This design was run with modified .lib files in place of the original ASAP7 PDK's. Gate delays, capacitances and power were changed (see the excerpt below), so these are not the results of the original ASAP7. The PDK's .lef, .gds and wire RC files are unchanged.

`config.mk`:
```
export PLATFORM = asap7
export DESIGN_NAME = vcmd_v2_flat
export DESIGN_NICKNAME = d
export VERILOG_FILES = /design/src/rtl/vcmd_v2_pkg.sv /design/src/rtl/vcmd_v2_if.sv /design/src/rtl/vcmd_byte_sync.sv /design/src/rtl/vcmd_v2.sv /design/src/flat_wrapper.sv
export SDC_FILE = /design/constraint.sdc
export NUM_CORES = 1
export LEC_CHECK = 0
export BC_NLDM_LIB_FILES = /design/modified/asap7sc7p5t_AO_RVT_FF_nldm_211120.lib /design/modified/asap7sc7p5t_INVBUF_RVT_FF_nldm_220122.lib /design/modified/asap7sc7p5t_OA_RVT_FF_nldm_211120.lib /design/modified/asap7sc7p5t_SIMPLE_RVT_FF_nldm_211120.lib /design/modified/asap7sc7p5t_SEQ_RVT_FF_nldm_220123.lib
export BUFFER_PORTS_ARGS = -buffer_cell BUFx2_ASAP7_75t_R
export CAP_MARGIN = 20
export CORE_MARGIN = 0.75
export CORE_UTILIZATION = 39
export CORNER = BC
export DETAILED_ROUTE_END_ITERATION = 6
export PLACE_DENSITY = 0.61
export SETUP_SLACK_MARGIN = 50.0
export SLEW_MARGIN = 20
export SYNTH_ARGS = -nofsm -noshare
export SYNTH_HDL_FRONTEND = slang
export SYNTH_SLANG_ARGS = --single-unit
```
`constraint.sdc`:
```
# times in ps, capacitances in fF
create_clock -name Clk -period 149 [get_ports Clk]
set_input_delay 7.45 -clock Clk [delete_from_list [all_inputs] [get_ports Clk]]
set_output_delay 7.45 -clock Clk [all_outputs]
set_load 1 [all_outputs]
```
`src/rtl/vcmd_v2_pkg.sv`:
```
// Shared opcodes, FSM encoding and payload-length helper for the video command decoder.
// VCMD_V2_SETADDR_EN enables the SET_ADDR opcode and its ADDR state.
package vcmd_v2_pkg;

  localparam logic [1:0] OP_NOP     = 2'b00;
  localparam logic [1:0] OP_WRITE   = 2'b01;
  localparam logic [1:0] OP_SETADDR = 2'b10;
  localparam logic [1:0] OP_ADDRCLR = 2'b11;

  localparam int BYTES_PER_PIXEL = 3;

  typedef enum logic [1:0] {
    CMD  = 2'd0,
    DATA = 2'd1
`ifdef VCMD_V2_SETADDR_EN
    , ADDR = 2'd2
`endif
  } vcmdState_e;

  // Payload byte count for a WRITE; an argument of 0 means 64 pixels.
  function automatic logic [7:0] writeLen(input logic [5:0] n);
    logic [7:0] pix;
    pix = (n == 6'd0) ? 8'd64 : {2'b00, n};
    return 8'(pix * BYTES_PER_PIXEL);
  endfunction

endpackage

```
`src/rtl/vcmd_v2_if.sv`:
```
// Framebuffer write port: single-cycle strobe with registered address and data.
interface vcmd_v2_if #(
  parameter int AWIDTH = 18,
  parameter int DWIDTH = 8
);
  logic              DataClkOut;
  logic [AWIDTH-1:0] AddrOut;
  logic [DWIDTH-1:0] DataOut;

  modport master (output DataClkOut, AddrOut, DataOut);
  modport slave  (input  DataClkOut, AddrOut, DataOut);
endinterface

```
`src/rtl/vcmd_byte_sync.sv`:
```
// Brings the asynchronous SPI byte strobe into the Clk domain and captures the byte.
module vcmd_byte_sync #(
  parameter int DWIDTH = 8
) (
  input  logic              Clk,
  input  logic              Reset,
  input  logic              ByteClkIn,
  input  logic [DWIDTH-1:0] ByteIn,
  output logic              ByteEvent,
  output logic [DWIDTH-1:0] ByteOut
);

  // sync[1:0] is the two-flop synchronizer, sync[2] holds the prior level for edge detect
  logic [2:0] sync;
  logic       rise;

  assign rise = sync[1] & ~sync[2];

  always_ff @(posedge Clk) begin
    if (Reset) begin
      sync      <= '0;
      ByteEvent <= 1'b0;
      ByteOut   <= '0;
    end else begin
      sync      <= {sync[1:0], ByteClkIn};
      ByteEvent <= rise;
      if (rise) ByteOut <= ByteIn;
    end
  end

endmodule

```
`src/rtl/vcmd_v2.sv`:
```
// Video command decoder: parses SPI command/payload bytes into framebuffer writes.
// VCMD_V2_SETADDR_EN enables SET_ADDR (opcode 10); otherwise opcode 10 is a NOP.
//
//   state | meaning
//   CMD   | next byte is a command
//   DATA  | consuming WRITE payload, remaining bytes left
//   ADDR  | assembling 3 SET_ADDR bytes, MSB first
module vcmd_v2
  import vcmd_v2_pkg::*;
#(
  parameter int AWIDTH = 18,
  parameter int DWIDTH = 8
) (
  input  logic              Clk,
  input  logic              Reset,
  input  logic              ByteClkIn,
  input  logic [DWIDTH-1:0] ByteIn,
  input  logic              DataModeEnable,
  vcmd_v2_if.master         fb
);

  logic              byteEvent;
  logic [DWIDTH-1:0] byteVal;

  vcmd_byte_sync #(.DWIDTH(DWIDTH)) uSync (
    .Clk       (Clk),
    .Reset     (Reset),
    .ByteClkIn (ByteClkIn),
    .ByteIn    (ByteIn),
    .ByteEvent (byteEvent),
    .ByteOut   (byteVal)
  );

  vcmdState_e        state, stateNext;
  logic [AWIDTH-1:0] addr, addrNext;
  logic [7:0]        remaining, remainingNext;
  logic              strobe, strobeNext;
  logic [AWIDTH-1:0] addrOutReg, addrOutNext;
  logic [DWIDTH-1:0] dataOutReg, dataOutNext;
`ifdef VCMD_V2_SETADDR_EN
  logic [23:0]       asmReg, asmNext;
  logic [1:0]        idx, idxNext;
`endif

  always_comb begin
    stateNext     = state;
    addrNext      = addr;
    remainingNext = remaining;
    strobeNext    = 1'b0;
    addrOutNext   = addrOutReg;
    dataOutNext   = dataOutReg;
`ifdef VCMD_V2_SETADDR_EN
    asmNext       = asmReg;
    idxNext       = idx;
`endif
    if (byteEvent) begin
      case (state)
        CMD: begin
          case (byteVal[7:6])
            OP_WRITE: begin
              remainingNext = writeLen(byteVal[5:0]);
              stateNext     = DATA;
            end
`ifdef VCMD_V2_SETADDR_EN
            OP_SETADDR: begin
              idxNext   = 2'd0;
              stateNext = ADDR;
            end
`endif
            OP_ADDRCLR: addrNext = '0;
            default: ;
          endcase
        end
        DATA: begin
          remainingNext = remaining - 8'd1;
          if (remaining == 8'd1) stateNext = CMD;
          if (DataModeEnable) begin
            strobeNext  = 1'b1;
            addrOutNext = addr;
            dataOutNext = byteVal;
            addrNext    = addr + AWIDTH'(1);
          end
        end
`ifdef VCMD_V2_SETADDR_EN
        ADDR: begin
          asmNext = 24'({asmReg, byteVal});
          idxNext = idx + 2'd1;
          if (idx == 2'd2) begin
            addrNext  = AWIDTH'(asmNext);
            stateNext = CMD;
          end
        end
`endif
        default: stateNext = CMD;
      endcase
    end
  end

  always_ff @(posedge Clk) begin
    if (Reset) begin
      state      <= CMD;
      addr       <= '0;
      remaining  <= '0;
      strobe     <= 1'b0;
      addrOutReg <= '0;
      dataOutReg <= '0;
`ifdef VCMD_V2_SETADDR_EN
      asmReg     <= '0;
      idx        <= '0;
`endif
    end else begin
      state      <= stateNext;
      addr       <= addrNext;
      remaining  <= remainingNext;
      strobe     <= strobeNext;
      addrOutReg <= addrOutNext;
      dataOutReg <= dataOutNext;
`ifdef VCMD_V2_SETADDR_EN
      asmReg     <= asmNext;
      idx        <= idxNext;
`endif
    end
  end

  assign fb.DataClkOut = strobe;
  assign fb.AddrOut    = addrOutReg;
  assign fb.DataOut    = dataOutReg;

endmodule

```
`src/flat_wrapper.sv`:
```
// flat-port wrapper written by rule: the top's interface ports become plain ports
module vcmd_v2_flat import vcmd_v2_pkg::*;
#(
  parameter int AWIDTH = 18,
  parameter int DWIDTH = 8
)
  (Clk, Reset, ByteClkIn, ByteIn, DataModeEnable, fb_DataClkOut, fb_AddrOut, fb_DataOut);
  vcmd_v2_if #(.AWIDTH(AWIDTH), .DWIDTH(DWIDTH)) fb_i ();
  input  logic Clk;
  input  logic Reset;
  input  logic ByteClkIn;
  input  logic [DWIDTH-1:0] ByteIn;
  input  logic DataModeEnable;
  output wire logic [$bits(fb_i.DataClkOut)-1:0] fb_DataClkOut;
  output wire logic [$bits(fb_i.AddrOut)-1:0] fb_AddrOut;
  output wire logic [$bits(fb_i.DataOut)-1:0] fb_DataOut;
  assign fb_DataClkOut = fb_i.DataClkOut;
  assign fb_AddrOut = fb_i.AddrOut;
  assign fb_DataOut = fb_i.DataOut;
  vcmd_v2 #(.AWIDTH(AWIDTH), .DWIDTH(DWIDTH)) u_core (.Clk(Clk), .Reset(Reset), .ByteClkIn(ByteClkIn), .ByteIn(ByteIn), .DataModeEnable(DataModeEnable), .fb(fb_i));
endmodule
```
`asap7_excerpts/config.mk`:
```
# Excerpt of asap7/config.mk
# The design's config.mk overrides what is set with ?=.
export DONT_USE_CELLS          = *x1p*_ASAP7* *xp*_ASAP7*
export DONT_USE_CELLS          += SDF* ICG*
export IO_PLACER_H             ?= M4
export IO_PLACER_V             ?= M5
export PLACE_DENSITY ?= 0.60
export MIN_ROUTING_LAYER       ?= M2
export MIN_CLK_ROUTING_LAYER   ?= M4
export MAX_ROUTING_LAYER       ?= M7
```
`asap7_excerpts/tech.lef`:
```
# Excerpt of asap7/lef/asap7_tech_1x_201209.lef
LAYER M1
  TYPE ROUTING ;
  DIRECTION VERTICAL ;
  PITCH 0.036 ;
  WIDTH 0.018 ;
END M1
LAYER M2
  TYPE ROUTING ;
  DIRECTION HORIZONTAL ;
  WIDTH 0.018 ;
  PITCH 0.045 0.036 ;
END M2
LAYER M3
  TYPE ROUTING ;
  DIRECTION VERTICAL ;
  PITCH 0.036 ;
  WIDTH 0.018 ;
END M3
LAYER M4
  TYPE ROUTING ;
  DIRECTION HORIZONTAL ;
  PITCH 0.048 ;
  WIDTH 0.024 ;
END M4
LAYER M5
  TYPE ROUTING ;
  DIRECTION VERTICAL ;
  PITCH 0.048 ;
  WIDTH 0.024 ;
END M5
LAYER M6
  TYPE ROUTING ;
  DIRECTION HORIZONTAL ;
  PITCH 0.064 ;
  WIDTH 0.032 ;
END M6
LAYER M7
  TYPE ROUTING ;
  DIRECTION VERTICAL ;
  PITCH 0.064 ;
  WIDTH 0.032 ;
  TYPE ROUTING ;
  DIRECTION VERTICAL ;
END M7
# Excerpt of asap7/lef/asap7sc7p5t_28_R_1x_220121a.lef
SITE asap7sc7p5t
  CLASS CORE ;
  SIZE 0.054 BY 0.270 ;
END asap7sc7p5t
```
`asap7_excerpts/setRC.tcl`:
```
# Excerpt of asap7/setRC.tcl
# kohm/um and fF/um, for estimates until the routed wires are extracted.
set_layer_rc -layer M2 -resistance 4.62311E-02 -capacitance 1.84542E-01
set_layer_rc -layer M3 -resistance 3.63251E-02 -capacitance 1.53955E-01
set_layer_rc -layer M4 -resistance 2.03083E-02 -capacitance 1.89434E-01
set_layer_rc -layer M5 -resistance 1.93005E-02 -capacitance 1.71593E-01
set_layer_rc -layer M6 -resistance 1.18619E-02 -capacitance 1.76146E-01
set_layer_rc -layer M7 -resistance 1.25311E-02 -capacitance 1.47030E-01
set_wire_rc -signal -resistance 3.23151E-02 -capacitance 1.73323E-01
set_wire_rc -clock -resistance 5.13971E-02 -capacitance 1.44549E-01
```
`asap7_excerpts/modified/cells.lib`:
```
/* Modified .lib (not the original ASAP7 values) */
/* An excerpt, not the whole library; the values are the modified ones that the flow read. Cells:
   for some kinds of gate, the type with the most total area after synthesis (run 1). It also covers
   part of the worst setup path after layout (run 1). Delay tables are given for some arcs of that
   path, cut to the rows and columns near its slews and loads. Further tables are examples, with
   their first few index points only. Units and nominal conditions, the same in each file, are given
   once. Other cells, attributes and tables are omitted. */
/* /design/modified/asap7sc7p5t_AO_RVT_FF_nldm_211120.lib (modified) */
library (asap7sc7p5t_AO_RVT_FF_nldm_211120) {
  delay_model : table_lookup;
  capacitive_load_unit (1,ff);
  leakage_power_unit : "1pW";
  time_unit : "1ps";
  voltage_unit : "1V";
  input_threshold_pct_fall : 50;
  input_threshold_pct_rise : 50;
  nom_voltage : 0.77;
  output_threshold_pct_fall : 50;
  output_threshold_pct_rise : 50;
  slew_lower_threshold_pct_fall : 10;
  slew_lower_threshold_pct_rise : 10;
  slew_upper_threshold_pct_fall : 90;
  slew_upper_threshold_pct_rise : 90;
  lu_table_template (delay_template_7x7_x1) {
    variable_1 : input_net_transition;
    variable_2 : total_output_net_capacitance;
  }
  power_lut_template (power_template_7x7_x1) {
    variable_1 : input_transition_time;
    variable_2 : total_output_net_capacitance;
  }
  cell (AO21x1_ASAP7_75t_R) {
    area : 0.08748;
    leakage_power () {
      value : 90.2166;
    }
    pin (Y) {
      direction : output;
      function : "(A1 * A2) + (B)";
      timing () {
        related_pin : "A1";
        timing_sense : positive_unate;
        timing_type : combinational;
        cell_rise (delay_template_7x7_x1) {
          index_1 ("5, 10");
          index_2 ("0.72, 1.44, 2.88");
          values ( \
            "6.64497, 7.87082, 10.0665", \
            "7.11812, 8.34597, 10.5387" \
          );
        }
      }
      internal_power () {
        related_pin : "B";
        when : "(!A1 * !A2)";
        rise_power (power_template_7x7_x1) {
          index_1 ("5, 10");
          index_2 ("0.72, 1.44, 2.88");
          values ( \
            "0.150721, 0.157812, 0.163961", \
            "0.143484, 0.149319, 0.155683" \
          );
        }
      }
    }
    pin (A1) {
      direction : input;
      capacitance : 0.564207;
      rise_capacitance : 0.564207;
      fall_capacitance : 0.556553;
    }
    pin (A2) {
      direction : input;
      capacitance : 0.577097;
      rise_capacitance : 0.577097;
      fall_capacitance : 0.576941;
    }
    pin (B) {
      direction : input;
      capacitance : 0.577361;
      rise_capacitance : 0.570404;
      fall_capacitance : 0.577361;
    }
  }
}
/* /design/modified/asap7sc7p5t_INVBUF_RVT_FF_nldm_220122.lib (modified) */
library (asap7sc7p5t_INVBUF_RVT_FF_nldm_211120) {
  lu_table_template (delay_template_7x7_x1) {
    variable_1 : input_net_transition;
    variable_2 : total_output_net_capacitance;
  }
  cell (BUFx2_ASAP7_75t_R) {
    area : 0.0729;
    leakage_power () {
      value : 95.6765;
    }
    pin (Y) {
      direction : output;
      function : "A";
      timing () {
        related_pin : "A";
        timing_sense : positive_unate;
        timing_type : combinational;
        cell_rise (delay_template_7x7_x1) {
          index_1 ("5, 10, 20");
          index_2 ("1.44, 2.88");
          values ( \
            "8.59811, 10.1477", \
            "9.63125, 11.1769", \
            "11.4622, 12.9981" \
          );
        }
      }
    }
    pin (A) {
      direction : input;
      capacitance : 0.530879;
      rise_capacitance : 0.530879;
      fall_capacitance : 0.53057;
    }
  }
  cell (INVx1_ASAP7_75t_R) {
    area : 0.04374;
    leakage_power () {
      value : 20.5482;
    }
    pin (Y) {
      direction : output;
      function : "!A";
      timing () {
        related_pin : "A";
        timing_sense : negative_unate;
        timing_type : combinational;
        cell_rise (delay_template_7x7_x1) {
          index_1 ("5, 10, 20");
          index_2 ("0.72, 1.44, 2.88");
          values ( \
            "2.62551, 3.62383, 5.57869", \
            "3.37267, 4.47393, 6.41998", \
            "4.43003, 5.89285, 8.19789" \
          );
        }
      }
    }
    pin (A) {
      direction : input;
      capacitance : 0.642693;
      rise_capacitance : 0.642657;
      fall_capacitance : 0.642693;
    }
  }
}
/* /design/modified/asap7sc7p5t_OA_RVT_FF_nldm_211120.lib (modified) */
library (asap7sc7p5t_OA_RVT_FF_nldm_211120) {
  lu_table_template (delay_template_7x7_x1) {
    variable_1 : input_net_transition;
    variable_2 : total_output_net_capacitance;
  }
  power_lut_template (power_template_7x7_x1) {
    variable_1 : input_transition_time;
    variable_2 : total_output_net_capacitance;
  }
  cell (OA211x2_ASAP7_75t_R) {
    area : 0.11664;
    leakage_power () {
      value : 73.6129;
    }
    pin (Y) {
      direction : output;
      function : "(A1 * B * C) + (A2 * B * C)";
      timing () {
        related_pin : "A1";
        timing_sense : positive_unate;
        timing_type : combinational;
        cell_rise (delay_template_7x7_x1) {
          index_1 ("5, 10");
          index_2 ("1.44, 2.88, 5.76");
          values ( \
            "9.48591, 10.8993, 13.2337", \
            "10.1816, 11.5481, 13.8937" \
          );
        }
      }
      internal_power () {
        related_pin : "C";
        when : "(!A1 * A2 * B)";
        rise_power (power_template_7x7_x1) {
          index_1 ("5, 10");
          index_2 ("1.44, 2.88");
          values ( \
            "0.251546, 0.258122", \
            "0.249213, 0.255566" \
          );
        }
      }
    }
    pin (A1) {
      direction : input;
      capacitance : 0.497873;
      rise_capacitance : 0.493708;
      fall_capacitance : 0.497873;
    }
    pin (A2) {
      direction : input;
      capacitance : 0.524785;
      rise_capacitance : 0.524462;
      fall_capacitance : 0.524785;
    }
    pin (B) {
      direction : input;
      capacitance : 0.402056;
      rise_capacitance : 0.402056;
      fall_capacitance : 0.395868;
    }
    pin (C) {
      direction : input;
      capacitance : 0.41148;
      rise_capacitance : 0.41148;
      fall_capacitance : 0.404011;
    }
  }
}
/* /design/modified/asap7sc7p5t_SIMPLE_RVT_FF_nldm_211120.lib (modified) */
library (asap7sc7p5t_SIMPLE_RVT_FF_nldm_250407) {
  lu_table_template (delay_template_7x7) {
    variable_1 : input_net_transition;
    variable_2 : total_output_net_capacitance;
  }
  cell (AND3x1_ASAP7_75t_R) {
    area : 0.08748;
    cell_leakage_power : 39.3342;
    leakage_power () {
      value : 39.3342;
    }
    pin (Y) {
      direction : output;
      function : "(A * B * C)";
      timing () {
        related_pin : "B";
        timing_sense : positive_unate;
        timing_type : combinational;
        cell_fall (delay_template_7x7) {
          index_1 ("5, 10, 20");
          index_2 ("0.72, 1.44, 2.88");
          values ( \
            "6.18188, 7.27816, 9.27572", \
            "7.12198, 8.22082, 10.2227", \
            "8.64354, 9.76974, 11.7959" \
          );
        }
      }
    }
    pin (A) {
      direction : input;
      capacitance : 0.738254;
      rise_capacitance : 0.737237;
      fall_capacitance : 0.738254;
    }
    pin (B) {
      direction : input;
      capacitance : 0.692065;
      rise_capacitance : 0.692065;
      fall_capacitance : 0.679442;
    }
    pin (C) {
      direction : input;
      capacitance : 0.729321;
      rise_capacitance : 0.729321;
      fall_capacitance : 0.71583;
    }
  }
  cell (NAND2x1_ASAP7_75t_R) {
    area : 0.08748;
    cell_leakage_power : 67.9112;
    leakage_power () {
      value : 67.9112;
    }
    pin (Y) {
      direction : output;
      function : "(!A) + (!B)";
      timing () {
        related_pin : "A";
        timing_sense : negative_unate;
        timing_type : combinational;
        cell_rise (delay_template_7x7) {
          index_1 ("5, 10");
          index_2 ("0.72, 1.44, 2.88");
          values ( \
            "6.1264, 7.70819, 10.7829", \
            "7.42124, 9.01248, 12.1082" \
          );
        }
      }
    }
    pin (A) {
      direction : input;
      capacitance : 0.949502;
      rise_capacitance : 0.949502;
      fall_capacitance : 0.919873;
    }
    pin (B) {
      direction : input;
      capacitance : 0.950884;
      rise_capacitance : 0.949467;
      fall_capacitance : 0.950884;
    }
  }
  cell (NOR2x1_ASAP7_75t_R) {
    area : 0.08748;
    cell_leakage_power : 53.6713;
    leakage_power () {
      value : 53.6713;
    }
    pin (Y) {
      direction : output;
      function : "(!A * !B)";
      timing () {
        related_pin : "A";
        timing_sense : negative_unate;
        timing_type : combinational;
        cell_rise (delay_template_7x7) {
          index_1 ("5, 10, 20");
          index_2 ("0.72, 1.44");
          values ( \
            "4.46188, 5.70414", \
            "5.26333, 6.54524", \
            "6.29585, 7.82425" \
          );
        }
      }
    }
    pin (A) {
      direction : input;
      capacitance : 1.20928;
      rise_capacitance : 1.16855;
      fall_capacitance : 1.20928;
    }
    pin (B) {
      direction : input;
      capacitance : 1.22565;
      rise_capacitance : 1.22565;
      fall_capacitance : 1.22348;
    }
  }
  cell (OR3x1_ASAP7_75t_R) {
    area : 0.08748;
    cell_leakage_power : 61.1576;
    leakage_power () {
      value : 61.1576;
    }
    pin (Y) {
      direction : output;
      function : "(A) + (B) + (C)";
    }
    pin (A) {
      direction : input;
      capacitance : 0.738675;
      rise_capacitance : 0.738675;
      fall_capacitance : 0.737288;
    }
    pin (B) {
      direction : input;
      capacitance : 0.692901;
      rise_capacitance : 0.67965;
      fall_capacitance : 0.692901;
    }
    pin (C) {
      direction : input;
      capacitance : 0.730283;
      rise_capacitance : 0.715474;
      fall_capacitance : 0.730283;
    }
  }
  cell (OR3x4_ASAP7_75t_R) {
    area : 0.13122;
    pin (Y) {
      direction : output;
      function : "(A) + (B) + (C)";
      timing () {
        related_pin : "A";
        timing_sense : positive_unate;
        timing_type : combinational;
        cell_fall (delay_template_7x7) {
          index_1 ("20, 40");
          index_2 ("2.88, 5.76, 11.52");
          values ( \
            "32.9226, 35.9636, 40.8674", \
            "38.3262, 41.3537, 46.2437" \
          );
        }
      }
    }
    pin (A) {
      direction : input;
      capacitance : 0.739525;
      rise_capacitance : 0.739525;
      fall_capacitance : 0.738495;
    }
    pin (B) {
      direction : input;
      capacitance : 0.69304;
      rise_capacitance : 0.679505;
      fall_capacitance : 0.69304;
    }
    pin (C) {
      direction : input;
      capacitance : 0.72577;
      rise_capacitance : 0.711521;
      fall_capacitance : 0.72577;
    }
  }
  cell (OR4x2_ASAP7_75t_R) {
    area : 0.11664;
    pin (Y) {
      direction : output;
      function : "(A) + (B) + (C) + (D)";
      timing () {
        related_pin : "C";
        timing_sense : positive_unate;
        timing_type : combinational;
        cell_fall (delay_template_7x7) {
          index_1 ("10, 20, 40");
          index_2 ("5.76, 11.52");
          values ( \
            "36.5072, 44.2387", \
            "38.0625, 45.7961", \
            "41.1154, 48.8462" \
          );
        }
      }
    }
    pin (A) {
      direction : input;
      capacitance : 0.742357;
      rise_capacitance : 0.742357;
      fall_capacitance : 0.74106;
    }
    pin (B) {
      direction : input;
      capacitance : 0.693786;
      rise_capacitance : 0.680568;
      fall_capacitance : 0.693786;
    }
    pin (C) {
      direction : input;
      capacitance : 0.691202;
      rise_capacitance : 0.67742;
      fall_capacitance : 0.691202;
    }
    pin (D) {
      direction : input;
      capacitance : 0.711578;
      rise_capacitance : 0.696095;
      fall_capacitance : 0.711578;
    }
  }
  cell (OR5x1_ASAP7_75t_R) {
    area : 0.11664;
    pin (Y) {
      direction : output;
      function : "(A) + (B) + (C) + (D) + (E)";
      timing () {
        related_pin : "E";
        timing_sense : positive_unate;
        timing_type : combinational;
        cell_fall (delay_template_7x7) {
          index_1 ("5, 10, 20");
          index_2 ("1.44, 2.88");
          values ( \
            "31.2151, 35.8515", \
            "31.96, 36.6062", \
            "33.2712, 37.911" \
          );
        }
      }
    }
    pin (A) {
      direction : input;
      capacitance : 0.641094;
      rise_capacitance : 0.641094;
      fall_capacitance : 0.638943;
    }
    pin (B) {
      direction : input;
      capacitance : 0.5904;
      rise_capacitance : 0.577525;
      fall_capacitance : 0.5904;
    }
    pin (C) {
      direction : input;
      capacitance : 0.588136;
      rise_capacitance : 0.574636;
      fall_capacitance : 0.588136;
    }
    pin (D) {
      direction : input;
      capacitance : 0.588594;
      rise_capacitance : 0.574046;
      fall_capacitance : 0.588594;
    }
    pin (E) {
      direction : input;
      capacitance : 0.634663;
      rise_capacitance : 0.619188;
      fall_capacitance : 0.634663;
    }
  }
  cell (XNOR2x2_ASAP7_75t_R) {
    area : 0.16038;
    cell_leakage_power : 123.492;
    leakage_power () {
      value : 123.492;
    }
    pin (Y) {
      direction : output;
      function : "(A * B) + (!A * !B)";
      timing () {
        related_pin : "A";
        timing_sense : non_unate;
        timing_type : combinational;
        cell_rise (delay_template_7x7) {
          index_1 ("5, 10");
          index_2 ("1.44, 2.88");
          values ( \
            "14.5147, 16.1019", \
            "15.3235, 16.9144" \
          );
        }
      }
    }
    pin (A) {
      direction : input;
      capacitance : 0.952371;
      rise_capacitance : 0.94673;
      fall_capacitance : 0.952371;
    }
    pin (B) {
      direction : input;
      capacitance : 0.892619;
      rise_capacitance : 0.892619;
      fall_capacitance : 0.808031;
    }
  }
}
/* /design/modified/asap7sc7p5t_SEQ_RVT_FF_nldm_220123.lib (modified) */
library (asap7sc7p5t_SEQ_RVT_FF_nldm_220123) {
  lu_table_template (delay_template_7x7) {
    variable_1 : input_net_transition;
    variable_2 : total_output_net_capacitance;
  }
  power_lut_template (passive_power_template_7x1) {
    variable_1 : input_transition_time;
  }
  cell (DFFHQNx1_ASAP7_75t_R) {
    area : 0.2916;
    leakage_power () {
      value : 129.6;
    }
    pin (QN) {
      direction : output;
      function : "IQN";
      timing () {
        related_pin : "CLK";
        timing_sense : non_unate;
        timing_type : rising_edge;
        cell_fall (delay_template_7x7) {
          index_1 ("5, 10, 20, 40");
          index_2 ("0.72, 1.44, 2.88");
          values ( \
            "28.0323, 31.1364, 36.162", \
            "29.359, 32.4659, 37.4926", \
            "31.7211, 34.8288, 39.8503", \
            "35.1421, 38.2402, 43.2606" \
          );
        }
      }
    }
    pin (CLK) {
      direction : input;
      capacitance : 0.480249;
      rise_capacitance : 0.476053;
      fall_capacitance : 0.480249;
      internal_power () {
        when : "(!D * !QN)";
        fall_power (passive_power_template_7x1) {
          index_1 ("5, 10");
          values ( \
            "1.03651, 1.02815" \
          );
        }
      }
    }
    pin (D) {
      direction : input;
      capacitance : 0.571642;
      rise_capacitance : 0.571642;
      fall_capacitance : 0.569716;
    }
    ff (IQN,IQNN) {
      clocked_on : "CLK";
      next_state : "!D";
    }
  }
}
```
Results with the modified .lib:
## Cells and area after synthesis (run 1), for the excerpt's cell types

Cells by type:

| cell type | count | area (um2) |
|---|---|---|
| DFFHQNx1 | 66 | 19.246 |
| OA211x2 | 41 | 4.782 |
| AO21x1 | 34 | 2.974 |
| INVx1 | 48 | 2.100 |
| NAND2x1 | 23 | 2.012 |
| AND3x1 | 17 | 1.487 |
| XNOR2x2 | 9 | 1.443 |
| BUFx2 | 18 | 1.312 |
| OR3x1 | 12 | 1.050 |
| NOR2x1 | 10 | 0.875 |
| OR3x4 | 5 | 0.656 |
| OR5x1 | 3 | 0.350 |
| OR4x2 | 2 | 0.233 |
| other types (18) | 61 | 6.692 |
| all cells | 349 | 45.213 |

## Worst setup path after layout (run 1), arc by arc

Extracted parasitics: loads include the wires, and delays are computed at the effective capacitance, not at the whole load.

- Path type: register to register
- Clock arrival at the launching flip-flop: 30.0 ps

Arc by arc:

| cell type | timing arc | edge in and out | input wire delay (ps) | slew at the input (ps) | fanout | output load (fF) | arc delay (ps) | arrival at the output (ps) |
|---|---|---|---|---|---|---|---|---|
| DFFHQNx1 | CLK to QN | rise to fall | 0.0 | 11.2 | 2 | 1.41 | 32.6 | 62.6 |
| OR5x1 | E to Y | fall to fall | 0.1 | 14.9 | 2 | 1.61 | 33.1 | 95.7 |
| OR4x2 | C to Y | fall to fall | 0.1 | 14.7 | 7 | 5.93 | 37.2 | 133.0 |
| OR3x4 | A to Y | fall to fall | 0.7 | 22.2 | 1 | 0.90 | 31.4 | 165.2 |
| AND3x1 | B to Y | fall to fall | 0.1 | 10.2 | 1 | 0.64 | 7.0 | 172.3 |

- Data arrival time: 172.3 ps
- Required time: 173.8 ps
- Setup slack: 1.5 ps

Results with the modified .lib:
==> results of run 1 <==
[layout make-up]
type	count	area [um^2]	area share, %
multi-input cells	216	24.2	38.9
flip-flops and latches	66	19.2	30.9
repair buffers	134	12.6	20.2
well taps	78	2.27	3.65
inverters	49	2.19	3.51
clock buffers	12	1.55	2.48
clock inverters	4	0.262	0.421
[worst reg2reg max path: cells and delay by family (launching register included)]
kind / cells / stage delay [ps]
AND/OR/NAND/NOR: 4 / 110
flip-flops: 1 / 33
[where the power goes]
part | switching [mW] | leakage, nW | total (mW) | internal, mW
registers | 0.00714 | 9.35 | 0.969 | 0.962
clock network | 0.240 | 1.50 | 0.475 | 0.236
logic | 0.0454 | 36.9 | 0.100 | 0.0549
total | 0.292 | 47.8 | 1.55 | 1.25
[through the flow]
stage | util [%] | setup WS (ps)
4_1_cts | 53.5 | 1.71
5_1_grt | 55.1 | -1.15
3_5_place_dp | 46.0 | 3.21
6_report | 55.1 | 1.48
2_1_floorplan | - | -4.22
3_3_place_gp | 46.0 | 3.44
[registers in the layout, indices dropped and copies added (netlist names)]
signal,flops
u_core.remaining,8
u_core.uSync.ByteOut,8
u_core.state,1
u_core.fb.DataClkOut,1
u_core.fb.DataOut,8
u_core.uSync.sync,3
u_core.fb.AddrOut,18
u_core.uSync.ByteEvent,1
u_core.addr,18
[cells in the mapped netlist]
cell and n:
DFFHQNx1 66, INVx1 48, OA211x2 41, AO21x1 34
NAND2x1 23, BUFx2 18, AND3x1 17, OR3x1 12
OA21x2 11, NOR2x1 10, OAI21x1 9, XNOR2x2 9
AND2x2 8, OR2x2 7, AOI21x1 5, OR3x4 5
OR4x1 4, AND5x1 3, OR5x1 3, BUFx6f 2
OA22x2 2, OR4x2 2, XOR2x2 2, AND3x2 1
AND4x1 1, AOI211x1 1, BUFx3 1, BUFx4f 1
INVx3 1, NOR3x1 1, OAI22x1 1
[worst max path at each step]
stage	startpoint	to	slack, ps	depth (start not counted)
after floorplan	u_core.addr[3]	u_core.addr[16]	-4	5
after global placement	u_core.state[0]	u_core.addr[16]	3	7
after detailed placement	u_core.state[0]	u_core.addr[16]	3	7
after CTS	u_core.addr[2]	u_core.addr[16]	2	5
after global routing	u_core.addr[4]	u_core.addr[11]	-1	4
final	u_core.addr[4]	u_core.addr[11]	1	4
[per-layer routing]
metal  track usage, %  vias to the layer above
M7                  0                        -
M4               2.50                       35
M3               17.3                      162
M6                  0                        0
M2               18.6                     1957
M5               2.29                        0
M1                  -                     1454
[kinds of logic after synthesis]
| family | Yosys count |
|---|---|
| AND/OR/NAND/NOR | 97 |
| buffers and inverters | 71 |
| XOR/XNOR | 11 |
| AO/OA/AOI/OAI | 104 |
| flip-flops | 66 |
[what timing repair did]
item                       in CTS  in global routing
gates resized for setup        35                 15
hold endpoints to repair       17                  2
setup buffers                  28                  9
hold buffers                   25                  2
pin swaps                      21                 18
gates cloned                    5                  0
setup endpoints to repair      54                 54
==> run_results.csv, run 1 <==
group,metric,value,unit
timing,tightest_slew,90.2,ps
finish,syn_to_final_growth,37.9,%
global_routing,grt_max_degree,42,
route,wl_m4,70,um
clock_network,clock_latency,30,ps
clock_network,cts_root_buffer,"BUFx4",
floorplanning,rows,39,
clock_network,cts_max_level,3,
worst_setup_path,cp_top_family,"simple AND/OR/NAND/NOR gates",
floorplanning,coreArea,113,um^2
power_and_ir_drop,p_total,1.55,mW
placement,dp_hpwl,628,um
hold_path,min_path_cells,4,
worst_setup_path,timing.critical_path.buf_inv,0,
placement,post_dp_cell_area,52.0,um^2
floorplanning,ioPinCount,39,
yosys,postSynthCellCount,349,
yosys,ys_top_cells_by_area,"DFFHQNx1, OA211x2, AO21x1",
yosys,synth_seq_area_share,42.6,%
worst_setup_path,r2r-end,"u_core.addr[11]",
yosys,synth_fa_ha_area_share,0,%
yosys,synth_comb_area_leader,"compound AO/OA/AOI/OAI gates",
route,drtPass1Iterations,3,
timing,fin_crit_sh,99.0,%
hold_path,worstHoldEndpoint,"u_core.remaining[2]",
yosys,synth_simple_gate_area_share,20.1,%
finish,fillers,561,
floorplanning,die_area,150,um^2
floorplanning,start_util,40.0,%
clock_network,cts_tree,"done",
route,wl_m2,395,um
clock_network,cts.sinks,66,
route,antenna_left,0,
worst_setup_path,start_kind,"register",
route,via_count,3608,
worst_setup_path,r2r_cells,4,
worst_setup_path,cpPeakStageDelay,37,ps
finish,nets,488,
timing,setup_viol,0,
yosys,syn_avg_cell_area,0.130,um^2
worst_setup_path,critPathMaxFanout,7,
power_and_ir_drop,p_per_area,24800,nW/um^2
floorplanning,die_x,12.3,um
timing,slew_violations,0,
global_routing,gr-total-overflow,0,
finish,final_cell_area,62.3,um^2
yosys,yosys.area.top_type,"DFFHQNx1",
worst_setup_path,rrSetupSlack,1,ps
global_routing,grtUsageTotal,8.36,%
global_routing,grt_pass1_wl,1.61,mm
yosys,synth_nets,361,
worst_setup_path,cp-end-kind,"register",
clock_network,ctsLongestPathBuffers,2,
yosys,ys_ff_latch,66,
hold_path,hp-class,"primary input to register",
yosys,synth_compound_area_share,24.6,%
worst_setup_path,critical_path_arrival,172,ps
timing,rsz0062_at_grt,"true",
worst_setup_path,crit_chain,"OR5x1, OR4x2, OR3x4, AND3x1",
timing,hold_violations,0,
yosys,synthXorXnorAreaFrac,3.90,%
placement,gp_congestion,0.562,
hold_path,min_from,"Reset",
worst_setup_path,crit_slowest_cell,"OR4x2",
power_and_ir_drop,cellLeakagePower,47.8,nW
run,maxCapViolations,0,
worst_setup_path,required,174,ps
yosys,yosys_warnings,1,
route,drc,0,
clock_network,cts_buffers,9,
power_and_ir_drop,ir_drop,0.0106,V
floorplanning,die_y,12.3,um
finish,antenna_cells,0,
yosys,synth_area,45.2,um^2
timing,finClkSkew,2.09,ps
route,wl,1.01,mm
status,status,"complete, no violations",
timing,holdWs,1.08,ps
timing,fin_setup_tns,0,ps
route,wl_per_cell,1.80,um
global_routing,grt_pass1_vias,3439,
finish,layout.cells.most_common_list,"BUFx2, DFFHQNx1, INVx1, BUFx3, OA211x2",
route,drtIter0Drc,111,
route,m3_length,517,um
clock_network,cts.clk_slew.worst_paths,11,ps
route,vias_per_cell,6.45,
placement,dp_cells,474,
worst_setup_path,worstSetupPathType,"register to register",
timing,period_minus_slack,148,ps
yosys,synth_top_area_share,42.6,%
finish,fin_cells,559,
route,highest_layer,"M5",
worst_setup_path,r2r-start,"u_core.addr[4]",
yosys,post_synth_num_cell_types,31,
placement,portBuffers,38,
timing,slew_headroom,71.8,%
finish,drive_gt1_share,55.5,%
timing,max_freq,6780,MHz
(Power assumes the default switching activity.)
==> inputs of run 2 (changes only) <==
- BUFFER_PORTS_ARGS: -buffer_cell BUFx2_ASAP7_75t_R -> -buffer_cell BUFx3_ASAP7_75t_R
Results with the modified .lib:
==> run_results.csv, run 2 (synthesized netlist as in run 1, its figures left out) <==
group,metric,value,unit
finish,antenna_cells,0,
worst_setup_path,start_kind,"register",
hold_path,hp-class,"primary input to register",
timing,slew_headroom,71.6,%
worst_setup_path,timing.critical_path.buf_inv,0,
worst_setup_path,cp-end-kind,"register",
global_routing,gr-total-overflow,0,
worst_setup_path,critical_path_arrival,173,ps
clock_network,cts_buffers,9,
timing,setup_viol,0,
timing,finClkSkew,2.16,ps
finish,seq_area,19.3,um^2
clock_network,cts_max_level,3,
floorplanning,ioPinCount,39,
route,antenna_left,0,
worst_setup_path,cp_top_family,"simple AND/OR/NAND/NOR gates",
worst_setup_path,cpPeakStageDelay,36,ps
timing,slew_violations,0,
timing,hold_violations,0,
clock_network,cts.clk_slew.worst_paths,11,ps
clock_network,cts.sinks,66,
route,via_count,3605,
floorplanning,rows,39,
floorplanning,die_x,12.3,um
floorplanning,start_util,40.0,%
clock_network,ctsLongestPathBuffers,2,
run,maxCapViolations,0,
placement,portBuffers,38,
finish,final_common_cell,"BUFx3",
global_routing,grt_max_degree,42,
power_and_ir_drop,cellLeakagePower,49.0,nW
finish,multi_input_area,24.2,um^2
timing,rsz0062_at_grt,"true",
worst_setup_path,required,174,ps
worst_setup_path,crit_chain,"OR5x1, OR4x2, OR3x4, AND3x1",
route,wl_per_cell,1.78,um
finish,drive_gt1_share,56.5,%
floorplanning,die_y,12.3,um
placement,dp_cells,474,
timing,fin_ws,1.29,ps
worst_setup_path,crit_slowest_cell,"OR4x2",
global_routing,grtUsageTotal,8.43,%
route,drtIter0Drc,168,
timing,max_freq,6770,MHz
global_routing,grt_pass1_vias,3466,
route,drtPass1Iterations,4,
timing,tightest_slew,90.9,ps
global_routing,grt_pass1_wl,1.62,mm
finish,nets,497,
route,wl,1.01,mm
status,status,"complete, no violations",
worst_setup_path,critPathMaxFanout,5,
finish,fin_cells,568,
worst_setup_path,worstSetupPathType,"register to register",
floorplanning,coreArea,113,um^2
floorplanning,die_area,150,um^2
clock_network,cts_tree,"done",
clock_network,clock_latency,30,ps
placement,gp_congestion,0.561,
route,vias_per_cell,6.35,
power_and_ir_drop,p_per_area,23600,nW/um^2
timing,fin_crit_sh,99.1,%
placement,dp_hpwl,642,um
finish,fillers,570,
route,drc,0,
clock_network,cts_root_buffer,"BUFx4",
finish,syn_to_final_growth,39.4,%
finish,layout.cells.most_common_list,"BUFx3, DFFHQNx1, INVx1, OA211x2, AO21x1",
placement,pre_cts_ws,0.316,ps
timing,period_minus_slack,148,ps
power_and_ir_drop,ir_drop,0.00953,V
==> run 2: per-stage QoR <==
stage	util (%)	total power [mW]	hold WS (ps)	setup TNS, ps	instance area, um^2
after floorplan	-	1.06	5.84	-18.6	46.5
after global placement	46.5	1.08	12.8	0	52.6
after detailed placement	46.5	1.08	12.9	0	52.6
after CTS	54.3	1.49	0.293	0	61.4
after global routing	55.7	1.52	2.41	-0.544	63.0
final	55.7	1.49	4.63	0	63.0
==> run 2: repair_timing <==
action                     in CTS  in global routing
hold buffers                   29                  2
setup buffers                  34                  8
pin swaps                      22                 20
gates cloned                    5                  0
gates resized for setup        30                 14
hold endpoints to repair       18                  2
setup endpoints to repair      52                 54
==> run 2: layout make-up <==
class | count | share of cell area, %
clock buffers | 12 | 1.94
clock inverters | 4 | 0.486
inverters | 49 | 3.49
multi-input cells | 217 | 38.4
flip-flops and latches | 66 | 30.6
well taps | 78 | 3.61
repair buffers | 142 | 21.5
==> run 2: where the power goes <==
part / switching (mW) / internal (mW)
combinational: 0.0471 / 0.0592
sequential: 0.00663 / 0.963
clock: 0.239 / 0.175
total: 0.293 / 1.20
==> run 2: tightest hold or removal path: cells and delay by family <==
family	cells	cell delay, ps
buffers and inverters	4	29
and+or+nand+nor	1	7
==> run 2: final timing paths <==
kind	slack, ps	to	cells past startpoint	from
max	1	u_core.addr[11]	4	u_core.addr[4]
min	5	u_core.uSync.sync[0]	5	ByteClkIn
max reg2reg	1	u_core.addr[11]	4	u_core.addr[4]
min reg2reg	25	u_core.uSync.sync[1]	1	u_core.uSync.sync[0]
==> run 2: routing by layer <==
metal	GRT usage [%]	part of all wire, %	wire, um	vias to the layer above
M1	-	-	-	1475
M2	19.6	41	416	1934
M3	16.4	49	495	157
M4	2.10	6.4	65	39
M5	3.14	3.2	32	0
M6	0	0	0	0
M7	0	0	0	-
==> inputs of run 3 (changes only) <==
- CORE_ASPECT_RATIO: not set -> 1.5
- PLACE_DENSITY: 0.61 -> 0.7
Results with the modified .lib:
==> run_results.csv, run 3 (synthesized netlist as in run 1, its figures left out) <==
group,metric,value,unit
placement,dp_cells,489,
worst_setup_path,r2r_cells,5,
timing,tightest_slew,63.2,ps
route,drtPass1Iterations,3,
hold_path,min_path_cells,4,
finish,layout.cells.most_common_list,"BUFx3, DFFHQNx1, INVx1, OA211x2, AO21x1",
status,violations,"negative setup slack",
global_routing,grt_pass1_wl,1.47,mm
clock_network,cts_buffers,9,
finish,drive_gt1_share,54.9,%
route,vias_per_cell,6.29,
timing,slew_violations,0,
clock_network,cts_tree,"done",
timing,setup_viol,5,
clock_network,clock_latency,30,ps
timing,fin_setup_tns,-4.22,ps
placement,post_dp_cell_area,52.9,um^2
timing,hold_violations,0,
global_routing,grt_pass1_vias,3345,
timing,fin_crit_sh,101,%
worst_setup_path,critPathMaxFanout,5,
route,via_count,3615,
floorplanning,die_area,151,um^2
finish,final_cell_area,61.8,um^2
route,drc,0,
floorplanning,ioPinCount,39,
floorplanning,die_y,14.7,um
clock_network,cts.sinks,66,
floorplanning,rows,48,
timing,finClkSkew,1.97,ps
power_and_ir_drop,cellLeakagePower,46.4,nW
global_routing,grt_max_degree,42,
power_and_ir_drop,p_per_area,23600,nW/um^2
power_and_ir_drop,p_total,1.46,mW
worst_setup_path,required,174,ps
clock_network,ctsLongestPathBuffers,2,
finish,final_common_cell,"BUFx3",
clock_network,cts.clk_slew.worst_paths,10,ps
finish,syn_to_final_growth,36.7,%
timing,rsz0062_at_grt,"true",
hold_path,hp-class,"primary input to register",
timing,max_freq,6650,MHz
finish,nets,487,
worst_setup_path,worstSetupPathType,"register to register",
placement,dp_hpwl,615,um
finish,fillers,554,
placement,portBuffers,38,
global_routing,grtUsageTotal,7.54,%
finish,fin_cells,575,
placement,gp_congestion,0.531,
floorplanning,start_util,39.9,%
route,wl_per_cell,1.71,um
floorplanning,coreArea,113,um^2
power_and_ir_drop,ir_drop,0.00521,V
finish,antenna_cells,0,
timing,slew_headroom,80.2,%
run,maxCapViolations,0,
route,wl,981,um
global_routing,gr-total-overflow,0,
worst_setup_path,crit_chain,"OR5x1, OR4x2, BUFx6f, OR3x4, AND3x1",
clock_network,cts_root_buffer,"BUFx4",
route,antenna_left,0,
worst_setup_path,crit_slowest_cell,"OR5x1",
floorplanning,die_x,10.3,um
worst_setup_path,start_kind,"register",
route,drtIter0Drc,92,
worst_setup_path,critical_path_arrival,175,ps
timing,fin_ws,-1.33,ps
worst_setup_path,cpPeakStageDelay,34,ps
worst_setup_path,cp-end-kind,"register",
status,status,"finished, violations left",
timing,period_minus_slack,150,ps
clock_network,cts_max_level,3,
## run 3: path summary, 6_finish.rpt
check                                     startpoint                      end  slack [ps]
worst max register to register        u_core.addr[4]          u_core.addr[14]          -1
worst min register to register  u_core.uSync.sync[0]     u_core.uSync.sync[1]          28
worst min-delay path                       ByteIn[0]  u_core.uSync.ByteOut[0]           3
worst max-delay path                  u_core.addr[4]          u_core.addr[14]          -1
## run 3: report_power, final
group / total [mW] / internal, mW / switching [mW]
Combinational: 0.105 / 0.0582 / 0.0467
Sequential: 0.971 / 0.964 / 0.00652
Clock: 0.386 / 0.168 / 0.218
Total: 1.46 / 1.19 / 0.271
## run 3: metrics by stage
stage | hold slack (ps) | worst slack (ps) | util [%]
6_report | 2.55 | -1.33 | 54.5
5_1_grt | 0.725 | -2.31 | 54.5
4_1_cts | 0.0489 | 2.72 | 52.0
3_5_place_dp | 13.1 | 0.270 | 46.7
3_3_place_gp | 12.9 | 2.26 | 46.7
2_1_floorplan | 5.84 | -4.22 | -
## run 3: layout make-up
class | count | area [um^2] | share of cell area (%)
inverters | 49 | 2.20 | 3.56
multi-input cells | 217 | 24.0 | 38.8
repair buffers | 132 | 12.2 | 19.7
flip-flops and latches | 66 | 19.3 | 31.2
clock buffers | 12 | 1.22 | 1.98
well taps | 96 | 2.80 | 4.53
clock inverters | 3 | 0.175 | 0.283
## run 3: repair_timing
action                                 4_1_cts  5_1_grt
endpoints found under the hold margin       18        2
hold buffers                                28        2
setup buffers                               19       15
resized for setup                           21       22
pin swaps                                   22       16
setup endpoints to repair                   54       54
cloned                                       2        5
## run 3: worst max-delay path: cells and delay by family (launching register included)
kind,cells,cell delay [ps]
buffers and inverters,1,10
AND/OR/NAND/NOR,4,101
flip-flops,1,33
## run 3: per-layer routing
metal,part of all wire [%],vias to the layer above,wire [um],GRT usage (%)
M1,-,1452,-,-
M2,34,1953,337,14.5
M3,56,169,548,16.8
M4,5.8,41,57,1.60
M5,3.8,0,37,3.49
M6,0,0,0,0
M7,0,-,0,0
